==> config.mk <==
export PLATFORM = asap7
export DESIGN_NAME = keypad_decode
export DESIGN_NICKNAME = d
export VERILOG_FILES = /design/src/rtl/keypad_pkg.sv /design/src/rtl/keypad_decode_sync_delay.sv /design/src/rtl/keypad_decode.sv
export SDC_FILE = /design/constraint.sdc
export NUM_CORES = 1
export LEC_CHECK = 0
export ABC_AREA = 1
export BUFFER_PORTS_ARGS = -buffer_cell BUFx4_ASAP7_75t_R
export CAP_MARGIN = 0
export CORE_MARGIN = 1.2
export CORE_UTILIZATION = 55
export CORNER = TC
export CTS_CLUSTER_SIZE = 10
export DETAILED_ROUTE_END_ITERATION = 6
export GPL_TIMING_DRIVEN = 1
export PLACE_DENSITY_LB_ADDON = 0.1
export SLEW_MARGIN = 20
export SYNTH_ARGS = -nofsm -noshare
export SYNTH_HDL_FRONTEND = slang
export SYNTH_SLANG_ARGS = --single-unit
==> constraint.sdc <==
# times in ps, capacitances in fF
create_clock -name clk -period 570 [get_ports clk]
set_input_delay 114 -clock clk [delete_from_list [all_inputs] [get_ports clk]]
set_output_delay 114 -clock clk [all_outputs]
set_load 5 [all_outputs]
==> src/rtl/keypad_pkg.sv <==
// keypad_pkg: shared definitions for the keypad scanning path.
//   - Column one-hot-low drive constants. These are also used by the column sequencer.
//   - Key-code constants and the (row,col) to code map.
//   - Frame-result and debounce-state enumerations.
package keypad_pkg;

  // Column drive patterns. Column c is driven low on bit (3-c).
  localparam logic [3:0] COL0 = 4'b0111;
  localparam logic [3:0] COL1 = 4'b1011;
  localparam logic [3:0] COL2 = 4'b1101;
  localparam logic [3:0] COL3 = 4'b1110;

  localparam logic [3:0] KEY_0 = 4'h0;
  localparam logic [3:0] KEY_1 = 4'h1;
  localparam logic [3:0] KEY_2 = 4'h2;
  localparam logic [3:0] KEY_3 = 4'h3;
  localparam logic [3:0] KEY_4 = 4'h4;
  localparam logic [3:0] KEY_5 = 4'h5;
  localparam logic [3:0] KEY_6 = 4'h6;
  localparam logic [3:0] KEY_7 = 4'h7;
  localparam logic [3:0] KEY_8 = 4'h8;
  localparam logic [3:0] KEY_9 = 4'h9;
  localparam logic [3:0] KEY_A = 4'hA;
  localparam logic [3:0] KEY_B = 4'hB;
  localparam logic [3:0] KEY_C = 4'hC;
  localparam logic [3:0] KEY_D = 4'hD;
  localparam logic [3:0] KEY_E = 4'hE;  // '*'
  localparam logic [3:0] KEY_F = 4'hF;  // '#'

  typedef enum logic [1:0] {
    NONE   = 2'd0,
    SINGLE = 2'd1,
    MULTI  = 2'd2
  } frame_result_e;

  typedef enum logic [1:0] {
    IDLE         = 2'd0,
    PRESS_QUAL   = 2'd1,
    HELD         = 2'd2,
    RELEASE_QUAL = 2'd3
  } kd_state_e;

  // Keypad legend lookup.
  function automatic logic [3:0] key_map(input logic [1:0] row, input logic [1:0] col);
    logic [3:0] code;
    case ({row, col})
      4'b00_00: code = KEY_1;
      4'b00_01: code = KEY_2;
      4'b00_10: code = KEY_3;
      4'b00_11: code = KEY_A;
      4'b01_00: code = KEY_4;
      4'b01_01: code = KEY_5;
      4'b01_10: code = KEY_6;
      4'b01_11: code = KEY_B;
      4'b10_00: code = KEY_7;
      4'b10_01: code = KEY_8;
      4'b10_10: code = KEY_9;
      4'b10_11: code = KEY_C;
      4'b11_00: code = KEY_E;
      4'b11_01: code = KEY_0;
      4'b11_10: code = KEY_F;
      4'b11_11: code = KEY_D;
      default:  code = KEY_0;
    endcase
    return code;
  endfunction

endpackage

==> src/rtl/keypad_decode_sync_delay.sv <==
// sync_delay: an N-stage flop chain that resets to all-ones.
// It is used as a synchronizer for the asynchronous keypad rows, and as an
// equal-depth delay line for the column drive, so that both stay aligned.
//   clk, reset : clock and asynchronous active-high reset
//   din        : input vector
//   dout       : din delayed by STAGES clocks
module sync_delay #(
  parameter int unsigned STAGES = 2,
  parameter int unsigned WIDTH  = 4
) (
  input  logic             clk,
  input  logic             reset,
  input  logic [WIDTH-1:0] din,
  output logic [WIDTH-1:0] dout
);

  logic [WIDTH-1:0] stage_q [STAGES];
  logic [WIDTH-1:0] stage_d [STAGES];

  // Shift path: stage 0 takes the input, each later stage takes its predecessor.
  always_comb begin
    stage_d[0] = din;
    for (int i = 1; i < int'(STAGES); i++) begin
      stage_d[i] = stage_q[i-1];
    end
  end

  // Chain registers. All-ones is the idle value for both rows and columns.
  always_ff @(posedge clk or posedge reset) begin
    if (reset) begin
      for (int i = 0; i < int'(STAGES); i++) begin
        stage_q[i] <= {WIDTH{1'b1}};
      end
    end else begin
      for (int i = 0; i < int'(STAGES); i++) begin
        stage_q[i] <= stage_d[i];
      end
    end
  end

  assign dout = stage_q[STAGES-1];

endmodule

==> src/rtl/keypad_decode.sv <==
// keypad_decode: turns scanned 4x4 keypad rows into a debounced key code.
//   clk         : system clock, shared with the column sequencer
//   reset       : asynchronous active-high reset
//   kpc[3:0]    : column drive, one-hot-low
//   kpr[3:0]    : raw keypad rows, active-low and asynchronous
//   key_code    : code of the last qualified key; held after release
//   key_down    : high while a qualified key is held
//   key_press   : one-cycle pulse when a press qualifies
//   key_release : one-cycle pulse when a release qualifies
module keypad_decode
  import keypad_pkg::*;
#(
  parameter int unsigned SYNC_STAGES     = 2,
  parameter int unsigned DEBOUNCE_FRAMES = 8
) (
  input  logic       clk,
  input  logic       reset,
  input  logic [3:0] kpc,
  input  logic [3:0] kpr,
  output logic [3:0] key_code,
  output logic       key_down,
  output logic       key_press,
  output logic       key_release
);

  localparam logic [7:0] DEB_FRAMES = 8'(DEBOUNCE_FRAMES);

  logic [3:0] kpc_d;
  logic [3:0] kpr_s;

  sync_delay #(.STAGES(SYNC_STAGES), .WIDTH(4)) u_kpr_sync (
    .clk   (clk),
    .reset (reset),
    .din   (kpr),
    .dout  (kpr_s)
  );

  sync_delay #(.STAGES(SYNC_STAGES), .WIDTH(4)) u_kpc_delay (
    .clk   (clk),
    .reset (reset),
    .din   (kpc),
    .dout  (kpc_d)
  );

  // Per-cycle decode
  logic       col_valid_s;
  logic [1:0] col_idx_s;
  logic [1:0] row_idx_s;
  logic [2:0] row_cnt_s;

  // Frame accumulator
  logic       in_frame_q, in_frame_d;
  logic [1:0] exp_col_q, exp_col_d;
  logic [1:0] hits_q, hits_d;  // saturates at 2, which means "more than one"
  logic [3:0] first_code_q, first_code_d;
  logic       bad_q, bad_d;
  logic       frame_end_s;
  logic [2:0] hit_sum_s;
  frame_result_e frame_res_s;

  // Debounce FSM and registered outputs
  kd_state_e  state_q, state_d;
  logic [7:0] cnt_q, cnt_d;
  logic [7:0] cnt_inc_s;
  logic [3:0] cand_q, cand_d;
  logic [3:0] key_code_q, key_code_d;
  logic       key_down_q, key_down_d;
  logic       key_press_q, key_press_d;
  logic       key_release_q, key_release_d;

  // Column decode; a pattern that is not one-hot-low contributes nothing.
  always_comb begin
    col_valid_s = 1'b1;
    col_idx_s   = 2'd0;
    case (kpc_d)
      COL0:    col_idx_s = 2'd0;
      COL1:    col_idx_s = 2'd1;
      COL2:    col_idx_s = 2'd2;
      COL3:    col_idx_s = 2'd3;
      default: col_valid_s = 1'b0;
    endcase
  end

  // Row decode: count the low rows, and take the lowest-numbered low row as the first one.
  always_comb begin
    row_cnt_s = {2'b00, ~kpr_s[3]} + {2'b00, ~kpr_s[2]} +
                {2'b00, ~kpr_s[1]} + {2'b00, ~kpr_s[0]};
    if (!kpr_s[3]) begin
      row_idx_s = 2'd0;
    end else if (!kpr_s[2]) begin
      row_idx_s = 2'd1;
    end else if (!kpr_s[1]) begin
      row_idx_s = 2'd2;
    end else begin
      row_idx_s = 2'd3;
    end
  end

  // Frame accumulation. Col0 restarts a frame, and col3 closes it.
  // A column seen out of sequence marks the frame bad.
  always_comb begin
    in_frame_d   = in_frame_q;
    exp_col_d    = exp_col_q;
    hits_d       = hits_q;
    first_code_d = first_code_q;
    bad_d        = bad_q;
    frame_end_s  = 1'b0;
    hit_sum_s    = 3'd0;
    if (col_valid_s) begin
      if (col_idx_s == 2'd0) begin
        in_frame_d   = 1'b1;
        bad_d        = 1'b0;
        exp_col_d    = 2'd1;
        hit_sum_s    = row_cnt_s;
        first_code_d = key_map(row_idx_s, 2'd0);
      end else begin
        bad_d     = bad_q | ~in_frame_q | (exp_col_q != col_idx_s);
        exp_col_d = col_idx_s + 2'd1;
        hit_sum_s = {1'b0, hits_q} + row_cnt_s;
        if ((hits_q == 2'd0) && (row_cnt_s != 3'd0)) begin
          first_code_d = key_map(row_idx_s, col_idx_s);
        end else begin
          first_code_d = first_code_q;
        end
      end
      if (hit_sum_s >= 3'd2) begin
        hits_d = 2'd2;
      end else begin
        hits_d = hit_sum_s[1:0];
      end
      if (col_idx_s == 2'd3) begin
        frame_end_s = 1'b1;
        in_frame_d  = 1'b0;
      end else begin
        frame_end_s = 1'b0;
      end
    end else begin
      hit_sum_s = 3'd0;
    end
  end

  // Classify the frame from the values that include the current (closing) cycle.
  always_comb begin
    if (bad_d) begin
      frame_res_s = MULTI;
    end else if (hits_d == 2'd0) begin
      frame_res_s = NONE;
    end else if (hits_d == 2'd1) begin
      frame_res_s = SINGLE;
    end else begin
      frame_res_s = MULTI;
    end
  end

  // Frame accumulator registers
  always_ff @(posedge clk or posedge reset) begin
    if (reset) begin
      in_frame_q   <= 1'b0;
      exp_col_q    <= 2'd0;
      hits_q       <= 2'd0;
      first_code_q <= 4'd0;
      bad_q        <= 1'b0;
    end else begin
      in_frame_q   <= in_frame_d;
      exp_col_q    <= exp_col_d;
      hits_q       <= hits_d;
      first_code_q <= first_code_d;
      bad_q        <= bad_d;
    end
  end

  assign cnt_inc_s = (cnt_q == 8'hFF) ? cnt_q : (cnt_q + 8'd1);

  // Debounce next-state and output logic. It advances only at a frame end.
  always_comb begin
    state_d       = state_q;
    cnt_d         = cnt_q;
    cand_d        = cand_q;
    key_code_d    = key_code_q;
    key_down_d    = key_down_q;
    key_press_d   = 1'b0;
    key_release_d = 1'b0;
    if (frame_end_s) begin
      case (state_q)
        IDLE: begin
          if (frame_res_s == SINGLE) begin
            cand_d = first_code_d;
            cnt_d  = 8'd1;
            if (DEB_FRAMES <= 8'd1) begin
              state_d     = HELD;
              cnt_d       = 8'd0;
              key_code_d  = first_code_d;
              key_down_d  = 1'b1;
              key_press_d = 1'b1;
            end else begin
              state_d = PRESS_QUAL;
            end
          end else begin
            state_d = IDLE;
            cnt_d   = 8'd0;
          end
        end
        PRESS_QUAL: begin
          if ((frame_res_s == SINGLE) && (first_code_d == cand_q)) begin
            cnt_d = cnt_inc_s;
            if (cnt_inc_s >= DEB_FRAMES) begin
              state_d     = HELD;
              cnt_d       = 8'd0;
              key_code_d  = cand_q;
              key_down_d  = 1'b1;
              key_press_d = 1'b1;
            end else begin
              state_d = PRESS_QUAL;
            end
          end else if (frame_res_s == SINGLE) begin
            cand_d = first_code_d;
            cnt_d  = 8'd1;
          end else begin
            state_d = IDLE;
            cnt_d   = 8'd0;
          end
        end
        HELD: begin
          // A second key, or a different key, never changes the held code.
          if (frame_res_s == NONE) begin
            cnt_d = 8'd1;
            if (DEB_FRAMES <= 8'd1) begin
              state_d       = IDLE;
              cnt_d         = 8'd0;
              key_down_d    = 1'b0;
              key_release_d = 1'b1;
            end else begin
              state_d = RELEASE_QUAL;
            end
          end else begin
            state_d = HELD;
          end
        end
        RELEASE_QUAL: begin
          if (frame_res_s == NONE) begin
            cnt_d = cnt_inc_s;
            if (cnt_inc_s >= DEB_FRAMES) begin
              state_d       = IDLE;
              cnt_d         = 8'd0;
              key_down_d    = 1'b0;
              key_release_d = 1'b1;
            end else begin
              state_d = RELEASE_QUAL;
            end
          end else begin
            state_d = HELD;
            cnt_d   = 8'd0;
          end
        end
        default: begin
          state_d = IDLE;
          cnt_d   = 8'd0;
        end
      endcase
    end else begin
      state_d = state_q;
    end
  end

  // Debounce state and registered outputs
  always_ff @(posedge clk or posedge reset) begin
    if (reset) begin
      state_q       <= IDLE;
      cnt_q         <= 8'd0;
      cand_q        <= 4'd0;
      key_code_q    <= 4'd0;
      key_down_q    <= 1'b0;
      key_press_q   <= 1'b0;
      key_release_q <= 1'b0;
    end else begin
      state_q       <= state_d;
      cnt_q         <= cnt_d;
      cand_q        <= cand_d;
      key_code_q    <= key_code_d;
      key_down_q    <= key_down_d;
      key_press_q   <= key_press_d;
      key_release_q <= key_release_d;
    end
  end

  assign key_code    = key_code_q;
  assign key_down    = key_down_q;
  assign key_press   = key_press_q;
  assign key_release = key_release_q;

endmodule
==> asap7_excerpts/config.mk <==
# Excerpt of asap7/config.mk
# A value set with ?= is a default, which the design's own settings replace.
export DONT_USE_CELLS          = *x1p*_ASAP7* *xp*_ASAP7*
export DONT_USE_CELLS          += SDF* ICG*
export IO_PLACER_H             ?= M4
export IO_PLACER_V             ?= M5
export PLACE_DENSITY ?= 0.60
export MIN_ROUTING_LAYER       ?= M2
export MIN_CLK_ROUTING_LAYER   ?= M4
export MAX_ROUTING_LAYER       ?= M7
==> asap7_excerpts/tech.lef <==
# Excerpt of asap7/lef/asap7_tech_1x_201209.lef
LAYER M1
  TYPE ROUTING ;
  DIRECTION VERTICAL ;
  PITCH 0.036 ;
  WIDTH 0.018 ;
END M1
LAYER M2
  TYPE ROUTING ;
  DIRECTION HORIZONTAL ;
  WIDTH 0.018 ;
  PITCH 0.045 0.036 ;
END M2
LAYER M3
  TYPE ROUTING ;
  DIRECTION VERTICAL ;
  PITCH 0.036 ;
  WIDTH 0.018 ;
END M3
LAYER M4
  TYPE ROUTING ;
  DIRECTION HORIZONTAL ;
  PITCH 0.048 ;
  WIDTH 0.024 ;
END M4
LAYER M5
  TYPE ROUTING ;
  DIRECTION VERTICAL ;
  PITCH 0.048 ;
  WIDTH 0.024 ;
END M5
LAYER M6
  TYPE ROUTING ;
  DIRECTION HORIZONTAL ;
  PITCH 0.064 ;
  WIDTH 0.032 ;
END M6
LAYER M7
  TYPE ROUTING ;
  DIRECTION VERTICAL ;
  PITCH 0.064 ;
  WIDTH 0.032 ;
  TYPE ROUTING ;
  DIRECTION VERTICAL ;
END M7
# Excerpt of asap7/lef/asap7sc7p5t_28_R_1x_220121a.lef
SITE asap7sc7p5t
  CLASS CORE ;
  SIZE 0.054 BY 0.270 ;
END asap7sc7p5t
==> asap7_excerpts/setRC.tcl <==
# Excerpt of asap7/setRC.tcl
# kohm/um and fF/um, for estimates until the routed wires are extracted.
set_layer_rc -layer M2 -resistance 4.62311E-02 -capacitance 1.84542E-01
set_layer_rc -layer M3 -resistance 3.63251E-02 -capacitance 1.53955E-01
set_layer_rc -layer M4 -resistance 2.03083E-02 -capacitance 1.89434E-01
set_layer_rc -layer M5 -resistance 1.93005E-02 -capacitance 1.71593E-01
set_layer_rc -layer M6 -resistance 1.18619E-02 -capacitance 1.76146E-01
set_layer_rc -layer M7 -resistance 1.25311E-02 -capacitance 1.47030E-01
set_wire_rc -signal -resistance 3.23151E-02 -capacitance 1.73323E-01
set_wire_rc -clock -resistance 5.13971E-02 -capacitance 1.44549E-01
==> asap7_excerpts/cells.lib <==
/* An excerpt, not the whole library; the values are those that the flow read. It holds, for a
   selection of cell families, the type with the most total area after synthesis of the first run.
   Some cells of the worst setup path after layout of the first run are included. Delay tables are
   given for some arcs of that path. Where several tables fit an arc's edges, the slowest sets its
   delay; tables that set no delay on this path are left out. Units and nominal conditions, the same
   in each file, are given once. Other cells, attributes and tables are omitted. */
/* asap7/lib/NLDM/asap7sc7p5t_AO_RVT_TT_nldm_211120.lib.gz */
library (asap7sc7p5t_AO_RVT_TT_nldm_211120) {
  delay_model : table_lookup;
  capacitive_load_unit (1,ff);
  leakage_power_unit : "1pW";
  time_unit : "1ps";
  voltage_unit : "1V";
  nom_temperature : 25;
  nom_voltage : 0.7;
  operating_conditions (PVT_0P7V_25C) {
    process : 1;
    temperature : 25;
    voltage : 0.7;
  }
  cell (AOI21x1_ASAP7_75t_R) {
    area : 0.11664;
    leakage_power () {
      value : 126.959;
    }
    pin (Y) {
      direction : output;
      function : "(!A1 * !B) + (!A2 * !B)";
    }
    pin (A1) {
      direction : input;
      capacitance : 1.11252;
    }
    pin (A2) {
      direction : input;
      capacitance : 0.963289;
    }
    pin (B) {
      direction : input;
      capacitance : 1.13437;
    }
  }
}
/* asap7/lib/NLDM/asap7sc7p5t_OA_RVT_TT_nldm_211120.lib.gz */
library (asap7sc7p5t_OA_RVT_TT_nldm_211120) {
  cell (OAI21x1_ASAP7_75t_R) {
    area : 0.11664;
    leakage_power () {
      value : 140.085;
    }
    pin (Y) {
      direction : output;
      function : "(!A1 * !A2) + (!B)";
    }
    pin (A1) {
      direction : input;
      capacitance : 1.1124;
    }
    pin (A2) {
      direction : input;
      capacitance : 0.952497;
    }
    pin (B) {
      direction : input;
      capacitance : 1.25069;
    }
  }
}
/* asap7/lib/NLDM/asap7sc7p5t_SEQ_RVT_TT_nldm_220123.lib */
library (asap7sc7p5t_SEQ_RVT_TT_nldm_220123) {
  cell (DFFASRHQNx1_ASAP7_75t_R) {
    area : 0.37908;
    leakage_power () {
      value : 288.555;
    }
    pin (QN) {
      direction : output;
      function : "IQN";
    }
    pin (CLK) {
      direction : input;
      capacitance : 0.462899;
    }
    pin (D) {
      direction : input;
      capacitance : 0.561679;
    }
    pin (RESETN) {
      direction : input;
      capacitance : 0.73979;
    }
    pin (SETN) {
      direction : input;
      capacitance : 1.07945;
    }
    ff (IQN,IQNN) {
      clear : "!SETN";
      clocked_on : "CLK";
      next_state : "!D";
      preset : "!RESETN";
    }
  }
}
/* asap7/lib/NLDM/asap7sc7p5t_SIMPLE_RVT_TT_nldm_211120.lib.gz */
library (asap7sc7p5t_SIMPLE_RVT_TT_nldm_211120) {
  lu_table_template (delay_template_7x7_x1) {
    variable_1 : input_net_transition;
    variable_2 : total_output_net_capacitance;
  }
  cell (FAx1_ASAP7_75t_R) {
    area : 0.20412;
    pin (CON) {
      direction : output;
      function : "(!A * !B) + (!A * !CI) + (!B * !CI)";
      timing () {
        related_pin : "B";
        timing_sense : negative_unate;
        timing_type : combinational;
        when : "(A * !CI)";
        cell_fall (delay_template_7x7_x1) {
          index_1 ("5, 10, 20, 40, 80, 160, 320");
          index_2 ("0.72, 1.44, 2.88, 5.76, 11.52, 23.04, 46.08");
          values ( \
            "15.7231, 19.987, 28.323, 44.902, 77.5839, 142.936, 273.584", \
            "17.213, 21.5257, 29.8683, 46.3445, 79.1038, 144.464, 275.067", \
            "20.4718, 24.7767, 33.1976, 49.7263, 82.5857, 147.902, 278.431", \
            "26.1427, 31.0518, 39.6323, 56.3047, 89.08, 154.502, 285.005", \
            "34.0301, 40.6195, 51.7009, 69.926, 102.826, 168.187, 298.465", \
            "44.0938, 53.0143, 67.971, 91.7426, 129.305, 194.483, 325.21", \
            "56.9981, 68.8583, 88.4316, 121.075, 171.821, 248.868, 379.716" \
          );
        }
      }
    }
    pin (SN) {
      direction : output;
      function : "(A * B * !CI) + (A * !B * CI) + (!A * B * CI) + (!A * !B * !CI)";
    }
    pin (A) {
      direction : input;
      capacitance : 1.82696;
    }
    pin (B) {
      direction : input;
      capacitance : 1.99671;
    }
    pin (CI) {
      direction : input;
      capacitance : 1.49446;
    }
  }
  cell (NAND2x1_ASAP7_75t_R) {
    area : 0.08748;
    pin (Y) {
      direction : output;
      function : "(!A) + (!B)";
      timing () {
        related_pin : "A";
        timing_sense : negative_unate;
        timing_type : combinational;
        cell_fall (delay_template_7x7_x1) {
          index_1 ("5, 10, 20, 40, 80, 160, 320");
          index_2 ("0.72, 1.44, 2.88, 5.76, 11.52, 23.04, 46.08");
          values ( \
            "7.47976, 9.5856, 13.7298, 21.9732, 38.4309, 71.3278, 137.124", \
            "8.81233, 10.9406, 15.108, 23.3538, 39.8414, 72.7334, 138.525", \
            "10.6367, 13.1409, 17.5877, 25.8649, 42.3261, 75.2554, 141.041", \
            "13.2224, 16.3091, 21.5071, 30.6774, 47.2905, 80.2345, 145.816", \
            "16.2852, 20.5129, 27.1652, 38.1793, 56.6533, 89.7456, 155.222", \
            "19.0939, 25.0875, 34.4201, 48.9438, 71.4605, 108.493, 174.931", \
            "19.7212, 28.5903, 42.0332, 62.3251, 92.2146, 137.981, 212.166" \
          );
        }
      }
    }
    pin (A) {
      direction : input;
      capacitance : 0.990183;
    }
    pin (B) {
      direction : input;
      capacitance : 0.990331;
    }
  }
  cell (NOR2x1_ASAP7_75t_R) {
    area : 0.08748;
    leakage_power () {
      value : 82.0628;
    }
    pin (Y) {
      direction : output;
      function : "(!A * !B)";
      timing () {
        related_pin : "A";
        timing_sense : negative_unate;
        timing_type : combinational;
        cell_rise (delay_template_7x7_x1) {
          index_1 ("5, 10, 20, 40, 80, 160, 320");
          index_2 ("0.72, 1.44, 2.88, 5.76, 11.52, 23.04, 46.08");
          values ( \
            "9.49606, 12.3667, 18.0219, 29.2492, 51.6506, 96.4158, 185.878", \
            "11.0345, 13.9278, 19.6124, 30.8605, 53.2708, 98.0424, 187.542", \
            "13.4771, 16.6966, 22.4117, 33.688, 56.1423, 100.93, 190.424", \
            "16.7342, 20.6124, 27.3509, 39.1046, 61.6119, 106.296, 196.011", \
            "20.8504, 25.9927, 34.468, 48.3573, 72.3288, 116.989, 206.751", \
            "25.2769, 32.434, 43.7216, 61.7229, 90.5384, 138.6, 228.136", \
            "29.8446, 39.6717, 55.2448, 79.5158, 115.908, 174.668, 271.132" \
          );
        }
      }
    }
    pin (A) {
      direction : input;
      capacitance : 1.00136;
    }
    pin (B) {
      direction : input;
      capacitance : 1.01718;
    }
  }
}
* The excerpt's cells in the synthesized netlist of the first run
** Instances and area
- DFFASRHQNx1 :: number 42, area of all instances 15.921 um^2
- OAI21x1 :: number 38, area of all instances 4.432 um^2
- NOR2x1 :: number 35, area of all instances 3.062 um^2
- AOI21x1 :: number 25, area of all instances 2.916 um^2
- NAND2x1 :: number 28, area of all instances 2.449 um^2
- FAx1 :: number 1, area of all instances 0.204 um^2
- other types (20) :: number 116, area of all instances 9.856 um^2
- all cells :: number 285, area of all instances 38.841 um^2

* Worst setup path after layout of the first run, arc by arc
Loads are pin plus wire capacitance. Wire resistance can move a delay away from a plain table lookup.
** Launch
- Path type :: reg-to-reg
- Clock arrival at the launching flip-flop :: 54.1 ps
** Arcs
- DFFASRHQNx1 :: timing arc CLK to QN, edge in and out rise to fall, input wire delay 0.0 ps, input slew 38.2 ps, fanout 3, load 2.38 fF, cell delay 74.2 ps
- INVx1 :: timing arc A to Y, edge in and out fall to rise, input wire delay 0.1 ps, input slew 35.2 ps, fanout 1, load 2.04 fF, cell delay 22.3 ps
- FAx1 :: timing arc B to CON, edge in and out rise to fall, input wire delay 0.1 ps, input slew 26.9 ps, fanout 2, load 1.86 fF, cell delay 29.4 ps
- FAx1 :: timing arc CON to SN, edge in and out fall to rise, input wire delay 0.0 ps, input slew 38.2 ps, fanout 1, load 0.72 fF, cell delay 21.2 ps
- BUFx3 :: timing arc A to Y, edge in and out rise to rise, input wire delay 0.1 ps, input slew 36.0 ps, fanout 3, load 3.19 fF, cell delay 27.3 ps
- NOR2x1 :: timing arc B to Y, edge in and out rise to fall, input wire delay 0.4 ps, input slew 14.6 ps, fanout 1, load 1.02 fF, cell delay 11.4 ps
- AOI21x1 :: timing arc A2 to Y, edge in and out fall to rise, input wire delay 0.1 ps, input slew 20.6 ps, fanout 4, load 4.73 fF, cell delay 29.9 ps
- INVx1 :: timing arc A to Y, edge in and out rise to fall, input wire delay 0.7 ps, input slew 49.2 ps, fanout 5, load 5.43 fF, cell delay 36.3 ps
- AO21x1 :: timing arc B to Y, edge in and out fall to fall, input wire delay 0.4 ps, input slew 47.1 ps, fanout 2, load 2.08 fF, cell delay 35.6 ps
- NOR2x1 :: timing arc A to Y, edge in and out fall to rise, input wire delay 0.1 ps, input slew 19.9 ps, fanout 1, load 1.00 fF, cell delay 14.7 ps
- NOR2x1 :: timing arc A to Y, edge in and out rise to fall, input wire delay 0.1 ps, input slew 17.5 ps, fanout 2, load 2.24 fF, cell delay 18.2 ps
- OAI21x1 :: timing arc A1 to Y, edge in and out fall to rise, input wire delay 0.1 ps, input slew 21.8 ps, fanout 1, load 1.18 fF, cell delay 17.4 ps
- NAND2x1 :: timing arc A to Y, edge in and out rise to fall, input wire delay 0.1 ps, input slew 20.3 ps, fanout 1, load 1.07 fF, cell delay 11.9 ps
- NOR2x1 :: timing arc A to Y, edge in and out fall to rise, input wire delay 0.1 ps, input slew 13.8 ps, fanout 2, load 3.13 fF, cell delay 21.6 ps
- NAND2x2 :: timing arc B to Y, edge in and out rise to fall, input wire delay 0.2 ps, input slew 32.9 ps, fanout 7, load 8.87 fF, cell delay 25.8 ps
- OAI21x1 :: timing arc A2 to Y, edge in and out fall to rise, input wire delay 0.4 ps, input slew 36.7 ps, fanout 8, load 8.66 fF, cell delay 49.2 ps
- NAND2x1 :: timing arc B to Y, edge in and out rise to fall, input wire delay 1.5 ps, input slew 85.8 ps, fanout 1, load 1.38 fF, cell delay 21.3 ps
- OAI21x1 :: timing arc B to Y, edge in and out fall to rise, input wire delay 0.1 ps, input slew 26.6 ps, fanout 1, load 0.71 fF, cell delay 11.1 ps
** At the end point
- Arrival time :: 537.4 ps
- Data required time :: 604.8 ps
- Path slack :: 67.4 ps

==> impl_metrics.env, run 1 <==
export IMPL_status="finished clean"
export IMPL_critPathKind="reg2reg"
export IMPL_initial_core_util=0.577
export IMPL_power_frac_clock=0.209
export IMPL_timing_max_cap_violations=0
export IMPL_gpl_final_weighted_congestion=0.548
export IMPL_worst_clock_skew_ps=6.34
export IMPL_critical_path_peak_fanout=8
export IMPL_post_route_cells_drive_above_1_share=0.186
export IMPL_htree_num_levels=2
export IMPL_viasPerCell=5.74
export IMPL_finalHoldViolations=0
export IMPL_vdd_ir_drop_max_uv=1370
export IMPL_drt_drc_violations_left=0
export IMPL_tightestPinTransition_ps=202
export IMPL_worstReg2RegStart="u_kpr_sync.dout[2]"
export IMPL_hold_path_class="reg2reg"
export IMPL_worst_hold_startpoint="u_kpc_delay.stage_d[1]"
export IMPL_setup_tns_final_ps=0
export IMPL_drt_first_pass_iters=3
export IMPL_grt_setup_unrepaired="no"
export IMPL_core_area_um2=67.4
export IMPL_die_width_um=10.8
export IMPL_routed_wire_length_per_instance_um=1.38
export IMPL_cts_buffers_inserted=5
export IMPL_yosysWarningCount=1
export IMPL_final_antenna_net_count=0
export IMPL_grt_first_pass_wirelength_um=988
export IMPL_clkSinkCount=42
export IMPL_synth_seq_area_share=0.410
export IMPL_worst_r2r_setup_slack_ps=67
export IMPL_fp_row_count=30
export IMPL_number_of_global_route_vias_before_repair=2220
export IMPL_netlist_area_um2=38.8
export IMPL_share_seq_of_total_power=0.400
export IMPL_post_dp_hpwl_um=464
export IMPL_worst_setup_path_end_kind="flip-flop"
export IMPL_clockRootBuffer="BUFx2"
export IMPL_worst_path_arrival_ps=537
export IMPL_die_height_um=10.8
export IMPL_grt_overflow_total=0
export IMPL_comb_power_share=0.392
export IMPL_switching_share=0.434
export IMPL_clk_latency_ps=56
export IMPL_cts_resized=0
export IMPL_areaGrowthSynthToFinish_pct=15.2
export IMPL_ys_seq_elements=42
export IMPL_cts_reportedPaths_clkPinSlew_ps=41
export IMPL_io_buffer_count=16
export IMPL_ioPinCount=17
export IMPL_fp_dieArea_um2=117
export IMPL_post_synth_num_cell_types=26
export IMPL_drt_wl_total_um=566
export IMPL_num_antenna_cells=0
export IMPL_cts_tree="built"
export IMPL_cts_hold_buf=0
export IMPL_cellLeakagePower_uw=0.0294
export IMPL_intPower_uw=122
export IMPL_vias=2353
export IMPL_drv_slew=0
export IMPL_cts_setup_buffers=0
export IMPL_power_density_cell_area_mw_per_mm2=4800
export IMPL_drt_first_iter_violations=56
export IMPL_finish_utilization=0.664
export IMPL_max_freq_mhz=1990
export IMPL_cp_required_ps=605
export IMPL_startpoint_type="flip-flop"
export IMPL_final_nets=360
export IMPL_syn_inst=285
export IMPL_period_share=0.882
export IMPL_relSlewSlack=0.370
export IMPL_power_net_switching_uw=93.1
export IMPL_timing_final_crit_period_ps=503
export IMPL_track_usage=0.0666
export IMPL_cts_max_path_buffers=2
export IMPL_largest_net_degree_at_the_start_of_global_routing=43
export IMPL_setup_violations=0
export IMPL_synth_area_per_cell_um2=0.136
export IMPL_timing_critical_path_from="u_kpr_sync.dout[2]"
==> routing by layer <==
layer  part of all wire  routed length (um)  vias up  track usage
M4                0.051                  29       16       0.0170
M2                 0.42                 240     1320        0.158
M7                    0                   0        -            0
M3                 0.49                 279       59        0.129
M1                    -                   -      958            -
M6                    0                   0        0            0
M5                0.030                  17        0       0.0213
==> critical path, stage by stage, from the launching register on <==
cell and delay [ps]:
DFFASRHQNx1 74, INVx1 22, FAx1 51, BUFx3 27, NOR2x1 11, AOI21x1 30, INVx1 36, AO21x1 36
NOR2x1 15, NOR2x1 18, OAI21x1 17, NAND2x1 12, NOR2x1 22, NAND2x2 26, OAI21x1 49, NAND2x1 21
OAI21x1 11
==> synthesized netlist by cell type (all sizes together) <==
cell / number / share of area
INV: 65 / 0.076
NOR2: 44 / 0.11
DFFASRHQN: 42 / 0.41
OAI21: 38 / 0.11
NAND2: 35 / 0.089
AOI21: 25 / 0.075
AND2: 9 / 0.022
NAND3: 9 / 0.044
AOI22: 3 / 0.011
OA21: 3 / 0.0079
AO21: 2 / 0.0045
XOR2: 2 / 0.0083
AND3: 1 / 0.0023
BUF: 1 / 0.0019
FA: 1 / 0.0053
NOR3: 1 / 0.0041
OAI22: 1 / 0.0038
OR4: 1 / 0.0030
TIEHI: 1 / 0.0011
XNOR2: 1 / 0.0041
==> cells by family (layout without fill, tap and decap cells) <==
kind of cell / Yosys count / after routing / share of synthesized area
compound gates: 72 / 72 / 0.217
xor+xnor: 3 / 3 / 0.0124
fa+ha+maj: 1 / 1 / 0.00526
buf+inv: 66 / 90 / 0.0777
flops: 42 / 42 / 0.410
other cells: 1 / 42 / 0.00113
simple gates: 100 / 100 / 0.277
==> metrics by stage <==
step                worst slack (ps)  std cells  power [uW]  hold slack (ps)  area, um^2
floorplan                       78.4        326         163             46.6        40.6
global placement                83.8        402         171             46.7        44.0
detailed placement              71.0        402         173             47.2        44.0
CTS                             65.7        410         217             40.4        44.7
global route                    43.3        410         224             42.9        44.7
finish                          67.4        410         215             38.3        44.7
==> state kept, by name, summed over array words and instances, names as in the netlist <==
signal / flops
cand_q: 4
in_frame_q: 1
hits_q: 2
u_kpr_sync.dout: 4
u_kpr_sync.stage_d: 4
first_code_q: 4
u_kpc_delay.dout: 4
key_down: 1
cnt_q: 3
u_kpc_delay.stage_d: 4
key_release: 1
exp_col_q: 2
state_q: 2
key_code: 4
key_press: 1
bad_q: 1
==> cell usage in the layout, fill, tap and decap left out, types with 2 or more instances in the layout <==
master and instances:
INVx1 59, DFFASRHQNx1 42, TIEHIx1 42, OAI21x1 38, NOR2x1 35, NAND2x1 28, AOI21x1 25, BUFx4 16
NOR2x2 9, AND2x2 8, NAND2x2 7, NAND3x1 7, BUFx2 5, INVx2 4, INVx3 4, AOI22x1 3
OA21x2 3, NAND3x2 2, XOR2x2 2, AO21x1 2
==> cell type report <==
cell class                 count  area, um^2
multi-input combinational    176        19.9
inverter                      65        2.96
tie                           42        1.84
clock inverter                 2       0.146
timing repair buffer          17        1.72
sequential                    42        15.9
tap                           60        1.75
clock buffer                   6       0.539
fill                         390        22.6
==> final timing paths <==
path	end	cells after the start
hold / removal	u_kpc_delay.dout[1]	1
hold reg to reg	u_kpc_delay.dout[1]	1
setup / recovery	cand_q[0]	16
min in group asynchronous	cnt_q[1]	2
setup reg to reg	cand_q[0]	16
max in group asynchronous	u_kpc_delay.dout[2]	2
==> power groups by stage <==
stage               clock (uW)  sequential, uW  combinational [uW]
finish                    44.8            85.8                84.1
global placement             0            88.1                83.3
global route              48.3            86.5                89.1
CTS                       46.4            85.9                84.4
detailed placement           0            88.3                84.2
floorplan                    0            87.2                76.1
No activity file was read; power rests on OpenSTA's default activity.
==> run 2, diff against run 1 <==
- CORE_UTILIZATION: 55 -> 35
- clock period: 570 -> 590 ps (I/O delays scaled with it)
==> run 2 against run 1 <==
  * Critical path type unchanged
  * Critical path depth decreased by 1
  * Clock skew increased by 1.5 ps
  * Largest power group unchanged
  * Clock power decreased by 6.3%
==> impl_metrics.env, run 2 (synthesized netlist as in run 1, its figures left out) <==
export IMPL_track_usage=0.0498
export IMPL_worst_path_arrival_ps=564
export IMPL_core_area_um2=107
export IMPL_power_frac_clock=0.205
export IMPL_areaGrowthSynthToFinish_pct=16.0
export IMPL_final_nets=359
export IMPL_vdd_ir_drop_max_uv=1210
export IMPL_grtUsagem4=0.0168
export IMPL_endpoint_of_the_most_critical_register_to_register_path="cand_q[0]"
export IMPL_drv_slew=0
export IMPL_cts_max_path_buffers=2
export IMPL_relSlewSlack=0.340
export IMPL_timing_critical_path_to="cand_q[0]"
export IMPL_viasPerCell=5.51
export IMPL_vias=2343
export IMPL_timing_final_crit_period_ps=527
export IMPL_m3_usage=0.0857
export IMPL_share_seq_of_total_power=0.403
export IMPL_cts_reportedPaths_clkPinSlew_ps=42
export IMPL_most_used_cells_in_the_layout_excluding_fill_and_tap_cells="INVx1 (59), DFFASRHQNx1 (42), TIEHIx1 (42)"
export IMPL_drt_drc_violations_left=0
export IMPL_initial_core_util=0.361
export IMPL_setup_violations=0
export IMPL_hold_path_cell_cnt=1
export IMPL_worst_r2r_setup_slack_ps=63
export IMPL_grt_first_pass_wirelength_mm=1.04
export IMPL_gr_usage_m2=0.128
export IMPL_timing_max_cap_violations=0
export IMPL_die_width_um=12.9
export IMPL_drt_first_pass_iters=3
export IMPL_mostFrequentLayoutCell="INVx1"
export IMPL_cts_tree="built"
export IMPL_startpoint_type="flip-flop"
export IMPL_htree_num_levels=2
export IMPL_cellLeakagePower_uw=0.0292
export IMPL_period_share=0.893
export IMPL_cts_hold_buf=0
export IMPL_grt_overflow_total=0
export IMPL_drt_wl_total_um=626
export IMPL_clockRootBuffer="BUFx2"
export IMPL_power_net_switching_uw=93.0
export IMPL_cts_setup_buffers=0
export IMPL_finalHoldViolations=0
export IMPL_number_of_global_route_vias_before_repair=2092
export IMPL_worst_clock_skew_ps=7.85
export IMPL_final_antenna_net_count=0
export IMPL_post_dp_hpwl_um=500
export IMPL_finalInstanceArea_um2=45.0
export IMPL_post_route_cells_drive_above_1_share=0.183
export IMPL_design_power_total_uw=205
export IMPL_gpl_final_weighted_congestion=0.572
export IMPL_critical_path_peak_fanout=8
export IMPL_fp_row_count=38
export IMPL_worst_r2r_cell_count=15
export IMPL_die_height_um=12.9
export IMPL_cp_required_ps=627
export IMPL_fp_dieArea_um2=167
export IMPL_grt_setup_unrepaired="no"
export IMPL_routed_wire_length_per_instance_um=1.47
export IMPL_timing_critical_path_from="u_kpr_sync.dout[2]"
export IMPL_comb_power_share=0.392
export IMPL_io_buffer_count=16
export IMPL_cts_resized=0
export IMPL_gr_max_usage_layer="M2"
export IMPL_setup_tns_final_ps=0
export IMPL_power_density_cell_area_mw_per_mm2=4560
export IMPL_cts_buffers_inserted=5
export IMPL_clk_latency_ps=59
export IMPL_max_freq_mhz=1900
export IMPL_worst_setup_path_end_kind="flip-flop"
export IMPL_switching_share=0.453
export IMPL_num_antenna_cells=0
export IMPL_critPathKind="reg2reg"
export IMPL_drt_first_iter_violations=53
export IMPL_largest_net_degree_at_the_start_of_global_routing=43
export IMPL_tightestPinTransition_ps=211
export IMPL_worstReg2RegStart="u_kpr_sync.dout[2]"
export IMPL_clkSinkCount=42
export IMPL_status="finished clean"
export IMPL_ioPinCount=17
export IMPL_dpl_cell_area_um2=44.4
export IMPL_hold_path_class="reg2reg"
export IMPL_intPower_uw=112
[run 2: cell types whose count changed in the layout (fill, tap and decap cells not counted)]
cell / previous run / this run
BUFx3: 1 / 0
INVx4: 0 / 2
INVx3: 4 / 3
BUFx8: 1 / 0
[run 2: power by group through the flow]
| stage | Clock (uW) | Combinational [uW] | Sequential, uW |
|---|---|---|---|
| after detailed placement | 0 | 81.3 | 85.2 |
| final | 42.0 | 80.5 | 82.8 |
| after CTS | 43.8 | 81.3 | 82.9 |
| after floorplan | 0 | 73.5 | 84.3 |
| after global routing | 46.5 | 85.7 | 83.6 |
| after global placement | 0 | 80.9 | 85.3 |
[run 2: per-stage QoR]
step | hold slack (ps) | std cells | utilization | setup WS, ps
after floorplan | 46.6 | 326 | - | 98.4
after global placement | 46.7 | 417 | 0.413 | 77.8
after detailed placement | 46.9 | 417 | 0.413 | 65.6
after CTS | 44.5 | 425 | 0.419 | 59.0
after global routing | 46.0 | 425 | 0.419 | 35.4
final | 44.0 | 425 | 0.419 | 62.9
[run 2: area by class of cell]
type | count | area (um^2)
well taps | 76 | 2.22
multi-input cells | 176 | 19.9
inverters | 65 | 2.96
repair buffers | 16 | 1.63
fillers | 567 | 62.4
clock buffers | 5 | 0.365
clock inverters | 3 | 0.248
tie cells | 42 | 1.84
flip-flops and latches | 42 | 15.9
[run 2: worst min-delay path by stage]
stage	start	to	slack, ps
6_report	u_kpr_sync.stage_d[1]	u_kpr_sync.dout[1]	44
5_1_grt	u_kpr_sync.stage_d[2]	u_kpr_sync.dout[2]	46
4_1_cts	u_kpr_sync.stage_d[2]	u_kpr_sync.dout[2]	45
3_5_place_dp	u_kpr_sync.stage_d[2]	u_kpr_sync.dout[2]	47
3_3_place_gp	u_kpc_delay.stage_d[0]	u_kpc_delay.dout[0]	47
2_1_floorplan	u_kpc_delay.stage_d[0]	u_kpc_delay.dout[0]	47
[run 2: layer usage]
| metal | wire length [um] | vias up |
|---|---|---|
| M7 | 0 | - |
| M6 | 0 | 0 |
| M5 | 16 | 0 |
| M4 | 35 | 14 |
| M3 | 283 | 73 |
| M2 | 291 | 1300 |
| M1 | - | 956 |
[run 2: worst max-delay path, cell delays in order, from the launching register on]
cell and delay (ps):
DFFASRHQNx1 76, INVx1 23, FAx1 90, NOR2x1 25, AOI21x1 25, INVx1 37
AOI21x1 28, NAND2x1 24, NOR2x1 18, OAI21x1 17, OAI21x1 14, NOR2x1 21
NAND2x2 26, OAI21x1 48, NAND2x1 21, OAI21x1 11
==> run 3, diff against run 2 <==
- SYNTH_HIERARCHICAL: unset -> 1
- SYNTH_MINIMUM_KEEP_SIZE: unset -> 0
==> run 3 against run 2 <==
  * Synthesized cell count up 8.1%
  * Flip-flop and latch count unchanged
  * Combinational power up 19%
  * Routed wire length up 8.3%
  * Register-to-register slack better by 20 ps
  * Worst hold slack better by 3.8 ps
  * Total power up 13%
  * Fmax up 3.9%
  * Synthesized area up 6.8%
  * Die area up 5.5%
  * Sequential share of layout area down 2.1 points
  * First-iteration DRC count up 7.5%
  * Largest power group is now combinational cells
  * Highest routed layer unchanged
==> impl_metrics.env, run 3 <==
export IMPL_status="finished clean"
export IMPL_worst_hold_slack_ps=47.8
export IMPL_post_dp_hpwl_um=549
export IMPL_timing_max_cap_violations=0
export IMPL_worstReg2RegStart="u_kpr_sync/dout[2]"
export IMPL_cts_hold_buf=0
export IMPL_synth_xor_area_share=0.0232
export IMPL_power_density_cell_area_mw_per_mm2=4840
export IMPL_worst_r2r_setup_slack_ps=83
export IMPL_timing_final_crit_period_ps=507
export IMPL_finalInstanceArea_um2=47.8
export IMPL_number_of_global_route_vias_before_repair=2300
export IMPL_synth_seq_area_share=0.384
export IMPL_critical_path_peak_fanout=8
export IMPL_io_buffer_count=16
export IMPL_yosysTopAreaCellShare=0.384
export IMPL_final_antenna_net_count=0
export IMPL_cts_reportedPaths_clkPinSlew_ps=27
export IMPL_hold_path_cell_cnt=1
export IMPL_ys_top_cells_by_area="DFFASRHQNx1 (38%), NAND2x1 (10%), OAI21x1 (9.3%)"
export IMPL_cp_buffers_inverters=3
export IMPL_fraction_of_the_mapped_netlist_area_in_compound_gates=0.205
export IMPL_routed_wire_length_per_instance_um=1.51
export IMPL_hold_path_class="reg2reg"
export IMPL_areaGrowthSynthToFinish_pct=15.3
export IMPL_ys_seq_elements=42
export IMPL_fraction_of_the_mapped_netlist_area_in_simple_logic_gates=0.288
export IMPL_clockRootBuffer="BUFx4"
export IMPL_crit_path_frequent_cell="NAND2x1"
export IMPL_dpl_cell_area_um2=46.8
export IMPL_htree_num_levels=2
export IMPL_syn_inst=308
export IMPL_drt_drc_violations_left=0
export IMPL_tightestPinTransition_ps=90.9
export IMPL_cp_top_family="simple AND/OR/NAND/NOR gates"
export IMPL_num_antenna_cells=0
export IMPL_post_synth_num_cell_types=29
export IMPL_cts_tree="built"
export IMPL_startpoint_type="flip-flop"
export IMPL_clkSinkCount=42
export IMPL_worst_setup_path_end_kind="flip-flop"
export IMPL_synth_area_per_cell_um2=0.135
export IMPL_timing_critical_path_slowest_cell_delay_ps=78
export IMPL_worst_r2r_cell_count=16
export IMPL_ys_dominant_reg_cell="DFFASRHQNx1"
export IMPL_max_freq_mhz=1970
export IMPL_m4_wirelength_um=23
export IMPL_finalHoldViolations=0
export IMPL_netlist_area_um2=41.5
export IMPL_yosys_top_cells_count="NAND2x1 (48), INVx1 (46), DFFASRHQNx1 (42), OAI21x1 (33), AOI21x1 (30)"
export IMPL_track_usage=0.0487
export IMPL_grt_first_pass_wirelength_mm=1.12
export IMPL_vdd_ir_drop_max_uv=1520
export IMPL_worst_path_arrival_ps=549
export IMPL_cts_setup_buffers=0
export IMPL_cts_buffers_inserted=5
export IMPL_final_nets=380
export IMPL_synth_largest_area_cell="DFFASRHQNx1"
export IMPL_worst_clock_skew_ps=3.70
export IMPL_synth_comb_area_leader="simple AND/OR/NAND/NOR gates"
export IMPL_adder_cell_share_of_the_synthesized_area=0.00492
export IMPL_period_share=0.860
export IMPL_slowest_stage="FAx1"
export IMPL_grt_overflow_total=0
export IMPL_viasPerCell=5.63
export IMPL_yosysWarningCount=34
export IMPL_drv_slew=0
export IMPL_grt_setup_unrepaired="no"
export IMPL_cp_depth=16
export IMPL_timing_critical_path_from="u_kpr_sync/dout[2]"
export IMPL_detailroute_wirelength_m3_um=332
export IMPL_die_height_um=13.3
export IMPL_drt_wl_total_um=678
export IMPL_synth_async_reset_ratio=1.00
export IMPL_setup_tns_final_ps=0
export IMPL_post_route_cells_drive_above_1_share=0.222
export IMPL_fp_dieArea_um2=177
export IMPL_cts_max_path_buffers=2
export IMPL_vias=2520
export IMPL_drt_first_iter_violations=57
export IMPL_cp_required_ps=631
export IMPL_relSlewSlack=0.716
export IMPL_finish_utilization=0.421
export IMPL_clk_latency_ps=58
export IMPL_initial_core_util=0.365
export IMPL_most_used_cells_in_the_layout_excluding_fill_and_tap_cells="NAND2x1 (48), INVx1 (46), DFFASRHQNx1 (42), TIEHIx1 (42), OAI21x1 (33)"
export IMPL_drt_first_pass_iters=3
export IMPL_ioPinCount=17
export IMPL_timing_critical_path_to="cand_q[3]"
export IMPL_fp_row_count=39
export IMPL_mostFrequentLayoutCell="NAND2x1"
export IMPL_setup_violations=0
export IMPL_gpl_final_weighted_congestion=0.563
export IMPL_m2_length_um=306
export IMPL_die_width_um=13.3
export IMPL_cellLeakagePower_uw=0.0312
export IMPL_critPathKind="reg2reg"
export IMPL_endpoint_of_the_most_critical_register_to_register_path="cand_q[3]"
export IMPL_core_area_um2=114
export IMPL_largest_net_degree_at_the_start_of_global_routing=27
export IMPL_cp_cell_sequence="INVx3 > FAx1 > NOR2x1 > NAND2x1 > NAND2x1 > INVx2 > NAND2x1 > INVx1 > OAI21x1 > NAND2x1 > XOR2x2 > NAND2x1 > NOR3x2 > NOR2x2 > NAND2x1 > NAND2x1"
export IMPL_cts_resized=0
export IMPL_yosys_cell_count_top_type="NAND2x1"
-- run 3: cell count changes after synthesis, sizes merged, moves of 3 or more --
| cell | previous run | this run |
|---|---|---|
| NOR3 | 1 | 6 |
| AO21 | 2 | 5 |
| OAI21 | 38 | 33 |
| NOR2 | 44 | 30 |
| AOI21 | 25 | 30 |
| NAND2 | 35 | 52 |
-- run 3: where the power goes --
group	leakage, uW	switching, uW	internal [uW]	total (uW)
clock network	0.000878	30.8	17.9	48.7
logic	0.0234	63.5	32.0	95.6
registers	0.00701	9.95	77.2	87.1
total	0.0312	104	127	231
-- run 3: layout make-up --
type / instances / area (um^2)
Tie cell: 42 / 1.84
Clock inverter: 3 / 0.248
Clock buffer: 5 / 0.510
Timing Repair Buffer: 18 / 1.92
Multi-Input combinational cell: 193 / 21.6
Sequential cell: 42 / 15.9
Inverter: 67 / 3.51
Fill cell: 650 / 65.9
Tap cell: 78 / 2.27
-- run 3: cells by family after synthesis --
| group | count (synthesis) |
|---|---|
| buffers and inverters | 70 |
| xor gates and xnor gates | 6 |
| adders and majority gates | 1 |
| other | 3 |
| AOI/OAI and AO/OA | 74 |
| DFF | 42 |
| and+or+nand+nor | 112 |
-- run 3: worst reg2reg max path, stage by stage (launching register included) --
cell and delay [ps]:
DFFASRHQNx1 67, INVx3 20, FAx1 78, NOR2x1 23, NAND2x1 12, NAND2x1 35
INVx2 27, NAND2x1 24, INVx1 15, OAI21x1 10, NAND2x1 21, XOR2x2 33
NAND2x1 29, NOR3x2 42, NOR2x2 28, NAND2x1 15, NAND2x1 12
-- run 3: metal layers --
metal  track usage  up-vias  part of all wire
M7               0        -                 0
M6               0        0                 0
M5          0.0139        0             0.022
M4          0.0140       14             0.034
M3          0.0915       62              0.49
M2           0.120     1422              0.45
M1               -     1022                 -
-- run 3: worst min-delay path by stage --
stage | start | end | slack [ps]
2_1_floorplan | u_kpc_delay/stage_d[0] | u_kpc_delay/dout[0] | 51
6_report | u_kpr_sync/stage_d[1] | u_kpr_sync/dout[1] | 48
4_1_cts | u_kpr_sync/stage_d[1] | u_kpr_sync/dout[1] | 48
3_3_place_gp | u_kpc_delay/stage_d[3] | u_kpc_delay/dout[3] | 52
3_5_place_dp | u_kpr_sync/stage_d[1] | u_kpr_sync/dout[1] | 52
5_1_grt | u_kpr_sync/stage_d[1] | u_kpr_sync/dout[1] | 49
-- run 3: per-stage QoR --
step | worst slack, ps | cells | power (uW)
6_report | 82.9 | 448 | 231
5_1_grt | 57.8 | 448 | 242
4_1_cts | 83.7 | 446 | 234
3_5_place_dp | 84.1 | 438 | 185
3_3_place_gp | 95.6 | 438 | 185
2_1_floorplan | 119 | 347 | 175
